===== src/rtl/cpu_uart_pkg.sv =====
// Shared definitions for the UART receive FIFO peripheral: register offsets,
// STATUS bit positions and a helper that assembles the STATUS read word.
package cpu_uart_pkg;

  localparam int unsigned BUS_W          = 32;
  localparam int unsigned BYTE_W         = 8;

  // Register byte offsets from BASE_ADDR
  localparam int unsigned REG_DATA_OFF   = 0;
  localparam int unsigned REG_STATUS_OFF = 4;

  // STATUS bit positions
  localparam int unsigned STAT_NONEMPTY  = 0;
  localparam int unsigned STAT_FULL      = 1;
  localparam int unsigned STAT_OVF       = 2;
  localparam int unsigned STAT_IEN       = 3;
  localparam int unsigned STAT_FLUSH     = 4;
  localparam int unsigned STAT_COUNT_LSB = 8;
  localparam int unsigned STAT_COUNT_W   = 9;

  // Assemble the STATUS read word; unlisted bits read as zero.
  function automatic logic [BUS_W-1:0] pack_status(
    input logic [STAT_COUNT_W-1:0] count,
    input logic                    ien,
    input logic                    ovf,
    input logic                    full,
    input logic                    nonempty
  );
    logic [BUS_W-1:0] w;
    w = '0;
    w[STAT_COUNT_LSB +: STAT_COUNT_W] = count;
    w[STAT_IEN]      = ien;
    w[STAT_OVF]      = ovf;
    w[STAT_FULL]     = full;
    w[STAT_NONEMPTY] = nonempty;
    return w;
  endfunction

endpackage


===== src/rtl/cpu_uart_rx_fifo_if.sv =====
// Bus bundle for the UART receive FIFO peripheral.
//   rx_status/rx_data : receiver byte strobe and byte
//   addr/wdata/mem_rd/mem_wr : CPU memory-mapped access
//   rdata : combinational read data, irq : level interrupt
// master = CPU/receiver side, slave = peripheral side.
interface cpu_uart_rx_fifo_if;
  import cpu_uart_pkg::*;

  logic              rx_status;
  logic [BYTE_W-1:0] rx_data;
  logic [BUS_W-1:0]  addr;
  logic [BUS_W-1:0]  wdata;
  logic              mem_rd;
  logic              mem_wr;
  logic [BUS_W-1:0]  rdata;
  logic              irq;

  modport master (
    output rx_status, rx_data, addr, wdata, mem_rd, mem_wr,
    input  rdata, irq
  );

  modport slave (
    input  rx_status, rx_data, addr, wdata, mem_rd, mem_wr,
    output rdata, irq
  );
endinterface


===== src/rtl/cpu_fifo_core.sv =====
// Generic synchronous circular FIFO with zero-latency head read.
//   clk, reset      : clock, synchronous active-high reset
//   push, wr_data   : write at tail (accepted if not full, or full with pop)
//   pop             : advance head (no-op when empty)
//   flush           : clear pointers and count; wins over push/pop
//   rd_data         : head entry, valid whenever !empty
//   count/full/empty: occupancy from registered state
//   empty_next_c    : emptiness after the coming edge
module cpu_fifo_core #(
  parameter int unsigned WIDTH = 8,
  parameter int unsigned DEPTH = 16,
  localparam int unsigned PTR_W = $clog2(DEPTH),
  localparam int unsigned CNT_W = PTR_W + 1
) (
  input  logic             clk,
  input  logic             reset,
  input  logic             push,
  input  logic             pop,
  input  logic             flush,
  input  logic [WIDTH-1:0] wr_data,
  output logic [WIDTH-1:0] rd_data,
  output logic [CNT_W-1:0] count,
  output logic             full,
  output logic             empty,
  output logic             empty_next_c
);

  logic [WIDTH-1:0] mem_q [DEPTH];
  logic [WIDTH-1:0] mem_d [DEPTH];
  logic [PTR_W-1:0] head_q, head_d;
  logic [PTR_W-1:0] tail_q, tail_d;
  logic [CNT_W-1:0] count_q, count_d;
  logic             pop_ok;
  logic             push_ok;

  // Next-state: flush first, then independent push/pop.
  always_comb begin
    mem_d   = mem_q;
    head_d  = head_q;
    tail_d  = tail_q;
    count_d = count_q;
    pop_ok  = pop && (count_q != '0);
    // When full, a same-cycle pop frees the head slot, which is the tail slot.
    push_ok = push && ((count_q != CNT_W'(DEPTH)) || pop_ok);
    if (flush) begin
      head_d  = '0;
      tail_d  = '0;
      count_d = '0;
    end else begin
      if (push_ok) begin
        mem_d[tail_q] = wr_data;
        tail_d        = tail_q + PTR_W'(1);
      end
      if (pop_ok) begin
        head_d = head_q + PTR_W'(1);
      end
      if (push_ok && !pop_ok) begin
        count_d = count_q + CNT_W'(1);
      end else if (!push_ok && pop_ok) begin
        count_d = count_q - CNT_W'(1);
      end
    end
  end

  // Storage carries no reset; only pointers and count define validity.
  always_ff @(posedge clk) begin
    mem_q <= mem_d;
  end

  always_ff @(posedge clk) begin
    if (reset) begin
      head_q  <= '0;
      tail_q  <= '0;
      count_q <= '0;
    end else begin
      head_q  <= head_d;
      tail_q  <= tail_d;
      count_q <= count_d;
    end
  end

  assign rd_data      = mem_q[head_q];
  assign count        = count_q;
  assign full         = (count_q == CNT_W'(DEPTH));
  assign empty        = (count_q == '0);
  assign empty_next_c = reset || (count_d == '0);

endmodule


===== src/rtl/cpu_uart_rx_fifo.sv =====
// UART receive byte buffer on the CPU peripheral bus.
//   clk, reset : CPU clock, synchronous active-high reset
//   bus        : receiver strobe/byte in, CPU load/store in, rdata/irq out
// DATA at BASE_ADDR pops the head on a load; STATUS at BASE_ADDR+4 reports
// count/ien/overflow/full/nonempty and accepts overflow-clear, ien, flush.
module cpu_uart_rx_fifo
  import cpu_uart_pkg::*;
#(
  parameter int unsigned     DEPTH     = 16,
  parameter logic [BUS_W-1:0] BASE_ADDR = 32'h4000_0020
) (
  input  logic               clk,
  input  logic               reset,
  cpu_uart_rx_fifo_if.slave  bus
);

  localparam int unsigned     CNT_W     = $clog2(DEPTH) + 1;
  localparam logic [BUS_W-1:0] DATA_ADDR = BASE_ADDR + BUS_W'(REG_DATA_OFF);
  localparam logic [BUS_W-1:0] STAT_ADDR = BASE_ADDR + BUS_W'(REG_STATUS_OFF);

  logic              data_sel_c;
  logic              stat_sel_c;
  logic              stat_wr_c;
  logic              pop_c;
  logic              flush_c;
  logic              ovf_set_c;
  logic              ovf_clr_c;
  logic [BUS_W-1:0]  rdata_c;
  logic              unused_wdata_c;

  logic [BYTE_W-1:0] head_data;
  logic [CNT_W-1:0]  count;
  logic              full;
  logic              empty;
  logic              empty_next_c;

  logic              ovf_q, ovf_d;
  logic              ien_q, ien_d;
  logic              irq_q, irq_d;

  cpu_fifo_core #(
    .WIDTH (BYTE_W),
    .DEPTH (DEPTH)
  ) u_fifo (
    .clk          (clk),
    .reset        (reset),
    .push         (bus.rx_status),
    .pop          (pop_c),
    .flush        (flush_c),
    .wr_data      (bus.rx_data),
    .rd_data      (head_data),
    .count        (count),
    .full         (full),
    .empty        (empty),
    .empty_next_c (empty_next_c)
  );

  // Address decode, control register next-state and read mux.
  always_comb begin
    data_sel_c = (bus.addr == DATA_ADDR);
    stat_sel_c = (bus.addr == STAT_ADDR);
    stat_wr_c  = bus.mem_wr && stat_sel_c;
    pop_c      = bus.mem_rd && data_sel_c && !empty;
    flush_c    = stat_wr_c && bus.wdata[STAT_FLUSH];
    ovf_clr_c  = stat_wr_c && bus.wdata[STAT_OVF];
    // A dropped byte needs full with no freeing pop; a flush discards it silently.
    ovf_set_c  = bus.rx_status && full && !pop_c && !flush_c;

    ovf_d = ovf_q;
    if (ovf_clr_c) ovf_d = 1'b0;
    if (ovf_set_c) ovf_d = 1'b1;

    ien_d = stat_wr_c ? bus.wdata[STAT_IEN] : ien_q;
    irq_d = ien_d && !empty_next_c;

    rdata_c = '0;
    if (bus.mem_rd && data_sel_c && !empty) begin
      rdata_c = {(BUS_W - BYTE_W)'(0), head_data};
    end else if (bus.mem_rd && stat_sel_c) begin
      rdata_c = pack_status(STAT_COUNT_W'(count), ien_q, ovf_q, full, !empty);
    end
  end

  always_ff @(posedge clk) begin
    if (reset) begin
      ovf_q <= 1'b0;
      ien_q <= 1'b0;
      irq_q <= 1'b0;
    end else begin
      ovf_q <= ovf_d;
      ien_q <= ien_d;
      irq_q <= irq_d;
    end
  end

  assign unused_wdata_c = ^{bus.wdata[31:5], bus.wdata[1:0]};

  assign bus.rdata = rdata_c;
  assign bus.irq   = irq_q;

endmodule


===== src/flat_wrapper.sv =====
// flat-port wrapper written by rule: the top's interface ports become plain ports
module cpu_uart_rx_fifo_flat import cpu_uart_pkg::*;
#(
  parameter int unsigned     DEPTH     = 16,
  parameter logic [BUS_W-1:0] BASE_ADDR = 32'h4000_0020
)
  (clk, reset, bus_rx_status, bus_rx_data, bus_addr, bus_wdata, bus_mem_rd, bus_mem_wr, bus_rdata, bus_irq);
  cpu_uart_rx_fifo_if bus_i ();
  input  logic clk;
  input  logic reset;
  input wire logic [$bits(bus_i.rx_status)-1:0] bus_rx_status;
  input wire logic [$bits(bus_i.rx_data)-1:0] bus_rx_data;
  input wire logic [$bits(bus_i.addr)-1:0] bus_addr;
  input wire logic [$bits(bus_i.wdata)-1:0] bus_wdata;
  input wire logic [$bits(bus_i.mem_rd)-1:0] bus_mem_rd;
  input wire logic [$bits(bus_i.mem_wr)-1:0] bus_mem_wr;
  output wire logic [$bits(bus_i.rdata)-1:0] bus_rdata;
  output wire logic [$bits(bus_i.irq)-1:0] bus_irq;
  assign bus_i.rx_status = bus_rx_status;
  assign bus_i.rx_data = bus_rx_data;
  assign bus_i.addr = bus_addr;
  assign bus_i.wdata = bus_wdata;
  assign bus_i.mem_rd = bus_mem_rd;
  assign bus_i.mem_wr = bus_mem_wr;
  assign bus_rdata = bus_i.rdata;
  assign bus_irq = bus_i.irq;
  cpu_uart_rx_fifo #(.DEPTH(DEPTH), .BASE_ADDR(BASE_ADDR)) u_core (.clk(clk), .reset(reset), .bus(bus_i));
endmodule

===== config.mk =====
export PLATFORM = asap7
export DESIGN_NAME = cpu_uart_rx_fifo_flat
export DESIGN_NICKNAME = d
export VERILOG_FILES = /design/src/rtl/cpu_uart_pkg.sv /design/src/rtl/cpu_uart_rx_fifo_if.sv /design/src/rtl/cpu_fifo_core.sv /design/src/rtl/cpu_uart_rx_fifo.sv /design/src/flat_wrapper.sv
export SDC_FILE = /design/constraint.sdc
export NUM_CORES = 1
export LEC_CHECK = 0
export BUFFER_PORTS_ARGS = -buffer_cell BUFx2_ASAP7_75t_R
export CORE_MARGIN = 1
export CORE_UTILIZATION = 59
export CORNER = WC
export DETAILED_ROUTE_END_ITERATION = 6
export MAX_ROUTING_LAYER = M5
export PLACE_DENSITY = 0.83
export SKIP_LAST_GASP = 1
export SLEW_MARGIN = 20
export SYNTH_ARGS = -nofsm -noshare
export SYNTH_HDL_FRONTEND = slang
export SYNTH_SLANG_ARGS = --single-unit
export TNS_END_PERCENT = 30

===== constraint.sdc =====
# times in ps, capacitances in fF
create_clock -name clk -period 600 [get_ports clk]
set_input_delay 0 -clock clk [delete_from_list [all_inputs] [get_ports clk]]
set_output_delay 0 -clock clk [all_outputs]
set_load 2 [all_outputs]

==> results of run 1 <==
Yosys cell counts:
library cell | count | area (um2)
AND4x1 | 13 | 1.33
OAI21x1 | 7 | 0.816
DFFHQNx1 | 144 | 42.0
XNOR2x2 | 7 | 1.12
AND5x2 | 4 | 1.17
NAND2x1 | 62 | 5.42
OR5x1 | 8 | 0.933
BUFx2 | 61 | 4.45
OR4x2 | 1 | 0.117
AO21x1 | 143 | 12.5
AO32x1 | 2 | 0.233
TIELOx1 | 1 | 0.0437
AOI21x1 | 2 | 0.233
OR2x2 | 7 | 0.612
OR4x1 | 14 | 1.43
BUFx12f | 1 | 0.262
NAND3x1 | 1 | 0.160
NAND3x2 | 1 | 0.292
AO22x1 | 2 | 0.262
OR3x1 | 29 | 2.54
NOR2x1 | 131 | 11.5
NOR2x2 | 1 | 0.146
OA211x2 | 55 | 6.42
AND2x2 | 26 | 2.27
AND3x1 | 22 | 1.92
AO21x2 | 8 | 0.816
BUFx3 | 20 | 1.75
INVx1 | 81 | 3.54
BUFx6f | 9 | 1.31
AND5x1 | 1 | 0.117
NOR3x1 | 1 | 0.160
OA31x2 | 1 | 0.219
OA21x2 | 18 | 1.84
power breakdown:
| group | internal (W) | switching (W) | total, W |
|---|---|---|---|
| logic | 0.0000537 | 0.0000344 | 0.0000891 |
| clock network | 0.000149 | 0.0000860 | 0.000235 |
| registers | 0.000267 | 0.0000185 | 0.000286 |
layer usage:
layer | routed length, um | share of wire [%] | vias up | GRT usage [%]
M7 | 0 | 0 | - | -
M2 | 801 | 39 | 4073 | 23.5
M4 | 174 | 8.6 | 82 | 1.98
M6 | 0 | 0 | 0 | -
M1 | - | - | 3104 | -
M5 | 75 | 3.7 | 0 | 3.12
M3 | 979 | 48 | 421 | 20.3
area by class of cell:
cell class	count	share of cell area [%]
clock inverters	5	0.301
tie cells	19	0.685
multi-input cells	567	45.0
well taps	98	2.36
inverters	81	2.93
clock buffers	26	4.46
repair buffers	147	9.56
flip-flops and latches	144	34.7
timing repair:
item / CTS / global route
hold buffers: 57 / 0
hold endpoints to repair: 144 / 0
gates cloned: 0 / 1
setup buffers: 0 / 4
resized for setup: 6 / 11
pin swaps: 0 / 3
setup endpoints to repair: 4 / 4
sequential cells by signal, indices dropped and copies added (netlist names):
| signal | flops |
|---|---|
| u_core.u_fifo.mem_q | 128 |
| u_core.u_fifo.count | 5 |
| u_core.u_fifo.head_q | 4 |
| u_core.u_fifo.tail_q | 4 |
| u_core.bus.irq | 1 |
| u_core.ien_q | 1 |
| u_core.ovf_q | 1 |
cell families after synthesis:
family	count (synthesis)
XOR/XNOR	7
AND/OR/NAND/NOR	322
flip-flops	144
other	1
buffers and inverters	172
AO/OA/AOI/OAI	238
stage by stage:
stage | setup TNS, ps | total power [W] | setup WS, ps | area, um2 | hold slack (ps)
floorplan | 0 | 0.000368 | 48.6 | 109 | -8.68
global placement | 0 | 0.000376 | 35.8 | 110 | 24.7
detailed placement | 0 | 0.000377 | 31.2 | 110 | 23.8
CTS | -44.2 | 0.000610 | -15.2 | 120 | 2.14
global route | -86.8 | 0.000624 | -17.6 | 121 | 5.28
finish | -2.27 | 0.000610 | -2.27 | 121 | 4.68
critical path, cell delays in order, from the launching register on:
cell      delay (ps)
DFFHQNx3         133
BUFx6f            44
BUFx16f           35
OA211x2           53
OR3x1             48
OA211x2           57
OA21x2            40
AO21x1            33
BUFx3             30
worst min-delay path by stage:
stage           startpoint                endpoint  slack (ps)  cells past startpoint
6_report       bus_addr[2]  u_core.u_fifo.count[4]           5                      6
5_1_grt        bus_addr[2]  u_core.u_fifo.count[4]           5                      6
4_1_cts        bus_addr[2]  u_core.u_fifo.count[4]           2                      6
3_5_place_dp         reset            u_core.ovf_q          24                      2
3_3_place_gp         reset            u_core.ovf_q          25                      2
2_1_floorplan        reset            u_core.ovf_q          -9                      1
==> out/results.ini, run 1 <==
[setup_path]
r2r_start=u_core.u_fifo.count[0]
setup.worst_path.end=bus_rdata[0]
end_kind=output pin
worstRegToRegCells=10
cp-start-kind=register
reg2reg_to=u_core.u_fifo.mem_q[53]
cp.arrival_ps=602
cp_max_fo=27
critPathKind=reg -> out
crit_required_ps=600
startpoint=u_core.u_fifo.head_q[0]
r2r_slack_ps=38

[finish]
mostFrequentLayoutCells=AO21x1, DFFHQNx1, NOR2x1
fin_util_pct=68.2
final_nets=1054
n_fill_cell=911
multi_input_area_um2=54.6
register_area_um2=42.0
area_delta_synth_final_pct=12.4
antenna_cells=0
drive_gt1_share_pct=31.4
fin_cells=1087
final_common_cell=AO21x1

[yosys]
synth_comb_area_leader=simple AND/OR/NAND/NOR gates
ys_warn_count=1
synthXorXnorAreaFrac_pct=1.04
syn_avg_cell_area_um2=0.122
synth.cell_area_um2=108
seq_area_frac_synth_pct=38.9
syn_inst=884
synth-compound-area-share_pct=21.6
yosys.cell_types.count=33
synth_seq_cells=144
synth_fa_ha_area_share_pct=0
synthSimpleGateAreaFrac_pct=27.9

[die]
die_area_um2=241
rows=49
die_height_um=15.5
die_x_um=15.5
start_util_pct=60.7
io_pins=110
coreArea_um2=178

[clocking]
cts_tree=built
clk_latency_ps=123
cts.reportedPaths.clkPinSlew_ps=23
ctsHtreeMaxLevel=4
cts.path.max_buffers=2
clock-sinks=144
numCtsBuffers=17
root_buffer=BUFx4

[job]
maxCapViolations=0

[place]
hpwlAfterDp_um=1310
io_buffers=61
gp_congestion=0.569
place_inst=994

[detailed_routing]
viasPerCell=7.07
ant_nets=0
routedWlPerCell_um=1.87
drt_first_iter_violations=133
drt_first_pass_iters=5
drcViolationCount=0
wl_um=2030
vias=7680

[timing]
rsz0062_at_grt=yes
relSlewSlack_pct=35.9
worst_slack_ps=-2.27
drv_slew=0
clock_skew_ps=7.71
fmax_mhz=1660
min_period_over_period_pct=100
period_minus_slack_ps=602
worst_pin_slew_ps=205
finalSetupViolations=1
finalHoldViolations=0

[power_and_ir_drop]
p_leak_nw=1580
p_per_area_nw_per_um2=5030
ir_drop_v=0.00258

[run_status]
violations=setup timing
status=finished, violations left

[grt]
overflow=0
grt_usage_pct=13.1
grt_pass1_vias=7050
grt_pass1_wl_um=3190
grt_max_degree=54

[hold_path]
worstHoldPathType=in -> reg

Power figures use the tool's default switching activity.
==> inputs of run 2 (changes only) <==
--- a/config.mk
+++ b/config.mk
@@ -7,11 +7,11 @@
 export LEC_CHECK = 0
 export BUFFER_PORTS_ARGS = -buffer_cell BUFx2_ASAP7_75t_R
 export CORE_MARGIN = 1
-export CORE_UTILIZATION = 59
+export CORE_UTILIZATION = 50
 export CORNER = WC
 export DETAILED_ROUTE_END_ITERATION = 6
 export MAX_ROUTING_LAYER = M5
-export PLACE_DENSITY = 0.83
+export PLACE_DENSITY = 0.72
 export SKIP_LAST_GASP = 1
 export SLEW_MARGIN = 20
 export SYNTH_ARGS = -nofsm -noshare
==> run 2 against run 1 <==
The run now ends clean. Via count is 3.1% lower. Cell area is 0.37% lower. Clock skew is 0.44 ps higher. Cell count is 0.55% higher. Critical path type unchanged. Clock power is 4% lower. Sequential power hardly changed. Combinational power hardly changed.
==> out/results.ini, run 2 (synthesis results as in run 1) <==
[finish]
largest_reg_flops=128
final_nets=1049
fin_cells=1093
final_common_cell=AO21x1
regMostFlops=u_core.u_fifo.mem_q
mostFrequentLayoutCells=AO21x1, DFFHQNx1, NOR2x1
drive_gt1_share_pct=31.3
fin_util_pct=56.6
area_delta_synth_final_pct=12.0
n_fill_cell=1138
antenna_cells=0

[clocking]
numCtsBuffers=17
clock-sinks=144
ctsHtreeMaxLevel=4
clk_latency_ps=123
cts.reportedPaths.clkPinSlew_ps=23
cts_tree=built
cts.path.max_buffers=2
root_buffer=BUFx4

[setup_path]
crit_required_ps=600
critPathKind=reg -> out
end_kind=output pin
reg2reg_to=u_core.u_fifo.mem_q[127]
r2r_slack_ps=19
cp.arrival_ps=592
startpoint=u_core.u_fifo.head_q[0]
cp-start-kind=register
worstRegToRegCells=9
cp_max_fo=6
r2r_start=u_core.u_fifo.count[1]

[place]
gp_congestion=0.569
io_buffers=61
place_inst=1000
hpwlAfterDp_um=1310

[timing]
finalHoldViolations=0
worst_pin_slew_ps=206
min_period_over_period_pct=98.6
tns_ps=0
rsz0062_at_grt=yes
fmax_mhz=1690
finalSetupViolations=0
period_minus_slack_ps=592
drv_slew=0
relSlewSlack_pct=35.6
clock_skew_ps=8.15

[die]
start_util_pct=50.6
rows=54
io_pins=110
coreArea_um2=213
die_x_um=16.7
die_area_um2=279
die_height_um=16.7

[grt]
grt_pass1_vias=6921
grt_max_degree=62
overflow=0
grt_usage_pct=11.6
grt_pass1_wl_um=3270

[run_status]
status=finished clean

[detailed_routing]
drt_first_pass_iters=4
wl_um=2060
viasPerCell=6.81
drcViolationCount=0
vias=7445
routedWlPerCell_um=1.88
drt_first_iter_violations=146
ant_nets=0

[hold_path]
hold_depth=7
hold_end=u_core.ovf_q
worstHoldPathType=in -> reg
hp-start=bus_wdata[2]

[power_and_ir_drop]
p_leak_nw=1560
ir_drop_v=0.00194
p_per_area_nw_per_um2=4960
fin_total_pwr_w=0.000599

[job]
maxCapViolations=0

## run 2: per-stage QoR
stage / hold WS, ps / area, um2 / worst slack [ps]
6_report: 10.3 / 121 / 8.45
5_1_grt: 5.24 / 121 / -12.4
4_1_cts: 0.138 / 120 / 4.19
3_5_place_dp: 25.2 / 110 / 29.5
3_3_place_gp: 24.2 / 110 / 30.9
2_1_floorplan: -8.68 / 109 / 48.6
## run 2: worst max-delay path by stage
stage	to	cells after the start
finish	bus_rdata[2]	10
detailed placement	u_core.u_fifo.mem_q[111]	8
floorplan	u_core.u_fifo.mem_q[101]	11
global placement	u_core.u_fifo.mem_q[101]	8
CTS	bus_rdata[0]	7
global route	bus_rdata[0]	10
## run 2: per-layer routing
layer	track usage (%)	share of wire [%]	routed length (um)	vias up
M1	-	-	-	3095
M2	21.0	42	866	3969
M3	18.1	49	1000	310
M4	1.59	6.3	130	71
M5	2.63	2.8	57	0
M6	-	0	0	0
M7	-	0	0	-
## run 2: timing repair
item                                   in CTS  in global routing
pin swaps                                   0                  0
gates cloned                                0                  1
setup endpoints to repair                   8                  8
gates resized for setup                     9                  3
endpoints found under the hold margin     144                  1
setup buffers                               1                  0
hold buffers                               58                  1
## run 2: layout make-up
type                    instances  area (um2)  share of cell area, %
clock inverters                 5       0.423                  0.350
tie cells                      19       0.831                  0.688
multi-input cells             567        54.6                   45.2
well taps                     108        3.15                   2.61
clock buffers                  27        5.07                   4.20
inverters                      81        3.57                   2.96
flip-flops and latches        144        42.0                   34.8
repair buffers                142        11.2                   9.24
## run 2: report_power, final
group | switching, W | total [W] | internal, W
clock network | 0.0000864 | 0.000225 | 0.000138
registers | 0.0000183 | 0.000285 | 0.000267
logic | 0.0000344 | 0.0000894 | 0.0000539
total | 0.000139 | 0.000599 | 0.000459
## run 2: worst max-delay path, stage by stage, from the launching register on
cell      delay [ps]
DFFHQNx3         128
BUFx6f            43
AND2x2            31
AO21x1            32
OR2x2             34
OA211x2           53
OR3x1             46
INVx1             17
OA21x2            32
AO21x1            24
BUFx3             28
==> inputs of run 3 (changes only) <==
--- a/config.mk
+++ b/config.mk
@@ -5,13 +5,15 @@
 export SDC_FILE = /design/constraint.sdc
 export NUM_CORES = 1
 export LEC_CHECK = 0
+export ABC_AREA = 1
 export BUFFER_PORTS_ARGS = -buffer_cell BUFx2_ASAP7_75t_R
 export CORE_MARGIN = 1
 export CORE_UTILIZATION = 50
 export CORNER = WC
+export CTS_BUF_LIST = BUFx2_ASAP7_75t_R BUFx4_ASAP7_75t_R BUFx8_ASAP7_75t_R
 export DETAILED_ROUTE_END_ITERATION = 6
 export MAX_ROUTING_LAYER = M5
-export PLACE_DENSITY = 0.72
+export PLACE_DENSITY = 0.71
 export SKIP_LAST_GASP = 1
 export SLEW_MARGIN = 20
 export SYNTH_ARGS = -nofsm -noshare
==> run 3 against run 2 <==
Area after synthesis increased by 18%. Cell area increased by 14%. Largest power group unchanged. Largest cell class unchanged. Power decreased by 3.3%. Utilization decreased by 1.4 points.
==> out/results.ini, run 3 <==
[run_status]
status=finished clean

[detailed_routing]
wl_um=2520
drt_first_iter_violations=139
viasPerCell=7.04
routedWlPerCell_um=2.13
drt_first_pass_iters=4
ant_nets=0
drcViolationCount=0
vias=8329

[hold_path]
hold_depth=4
hold_end=u_core.u_fifo.mem_q[50]
worstHoldPathType=in -> reg
hp-start=bus_rx_data[2]

[yosys]
seq_area_frac_synth_pct=32.9
syn_avg_cell_area_um2=0.131
synth_area_leaders=DFFHQNx1, NAND2x2, AO21x1, NAND2x1, AOI21x1
ys.flop_type=DFFHQNx1
synth_seq_cells=144
synth_common_cells=AO21x1, DFFHQNx1, NAND2x1
synth.cell_area_um2=128
syn_inst=977
synth_top_area_cell=DFFHQNx1
ys_warn_count=1
synth.most_common_cell=AO21x1
synth_top_cell_area_share_pct=32.9
synthArstFlopShare_pct=0
yosys.cell_types.count=37

[timing]
finalHoldViolations=0
rsz0062_at_grt=yes
drv_slew=0
finalSetupViolations=0
period_minus_slack_ps=581
worst_pin_slew_ps=237
relSlewSlack_pct=26.0
clock_skew_ps=8.32
min_period_over_period_pct=96.8
worst_slack_ps=19.5
whs_ps=3.87
tns_ps=0
fmax_mhz=1720

[die]
die_height_um=18.0
start_util_pct=51.2
coreArea_um2=249
die_area_um2=323
io_pins=110
rows=58
die_x_um=18.0

[place]
io_buffers=61
hpwlAfterDp_um=1750
gp_congestion=0.589
placed_area_um2=131
place_ws_ps=56.3

[clocking]
cts.reportedPaths.clkPinSlew_ps=27
postCtsSetupBuffers=0
root_buffer=BUFx4
clock-sinks=144
cts_tree=built
clk_latency_ps=116
numCtsBuffers=17
ctsHtreeMaxLevel=4
cts.path.max_buffers=2

[grt]
grt_pass1_wl_um=3930
overflow=0
grt_pass1_vias=7646
grt_usage_pct=12.4
grt_max_degree=37

[finish]
mostFrequentLayoutCells=AO21x1, DFFHQNx1, NAND2x1
area_delta_synth_final_pct=7.93
antenna_cells=0
regMostFlops=u_core.u_fifo.mem_q
largest_reg_flops=128
final_nets=1131
design_area_um2=138
final_common_cell=AO21x1
drive_gt1_share_pct=40.2

[job]
maxCapViolations=0

[setup_path]
cp-start-kind=register
critPathKind=reg -> out
r2r_start=u_core.u_fifo.count[2]
worstRegToRegCells=14
crit_required_ps=600
end_kind=output pin
cp_max_fo=33
cp.arrival_ps=581
r2r_slack_ps=47
reg2reg_to=u_core.bus.irq

[power_and_ir_drop]
p_leak_nw=1730
ir_drop_v=0.00183
p_per_area_nw_per_um2=4210

## run 3: worst max-delay path: stages, from the launching register on
cell and delay, ps:
DFFHQNx2 106, INVx2 22, BUFx3 71, OR3x1 61, OA211x2 56, AO21x1 35
OA211x2 54, NOR2x1 20, BUFx2 34
## run 3: how the worst max path moves through the flow
| stage | startpoint | to |
|---|---|---|
| after detailed placement | u_core.u_fifo.count[3] | u_core.u_fifo.mem_q[95] |
| after global placement | u_core.u_fifo.count[3] | u_core.u_fifo.mem_q[92] |
| final | u_core.u_fifo.head_q[0] | bus_rdata[2] |
| after global routing | u_core.u_fifo.head_q[1] | bus_rdata[1] |
| after floorplan | u_core.u_fifo.count[0] | u_core.bus.irq |
| after CTS | u_core.u_fifo.head_q[0] | bus_rdata[2] |
## run 3: kinds of logic after synthesis
kind of cell / share of synthesized area, %
DFF: 32.9
xor gates and xnor gates: 0.502
other: 0.0343
and+or+nand+nor: 34.7
buffers and inverters: 7.88
AOI/OAI and AO/OA: 24.0
## run 3: final cells by class
cell class	count	area (um2)
fill	1341	112
timing repair buffer	125	9.46
multi-input combinational	698	75.6
clock inverter	14	1.12
tie	19	0.831
clock buffer	18	2.97
tap	116	3.38
inverter	49	2.43
sequential	144	42.0
## run 3: through the flow
| step | total power, W | util [%] | cells |
|---|---|---|---|
| floorplan | 0.000402 | - | 995 |
| global placement | 0.000412 | 52.6 | 1118 |
| detailed placement | 0.000414 | 52.6 | 1118 |
| CTS | 0.000581 | 55.2 | 1183 |
| global route | 0.000595 | 55.3 | 1183 |
| finish | 0.000580 | 55.3 | 1183 |
## run 3: power breakdown
group / switching (W) / internal (W) / total (W)
registers: 0.0000142 / 0.000269 / 0.000284
logic: 0.0000613 / 0.0000625 / 0.000125
clock network: 0.0000886 / 0.0000822 / 0.000171
total: 0.000164 / 0.000414 / 0.000580
## run 3: timing repair
action / CTS / global route
endpoints found under the setup margin: 6 / 6
gates resized for setup: 3 / 4
hold endpoints to repair: 140 / 0
hold buffers: 33 / 0
## run 3: metal layers
layer / up-vias / wire (um) / track usage, % / share of wire, %
M6: 0 / 0 / - / 0
M4: 41 / 243 / 1.80 / 9.6
M2: 4502 / 1060 / 24.5 / 42
M1: 3331 / - / - / -
M7: - / 0 / - / 0
M3: 455 / 1180 / 18.2 / 47
M5: 0 / 40 / 1.94 / 1.6
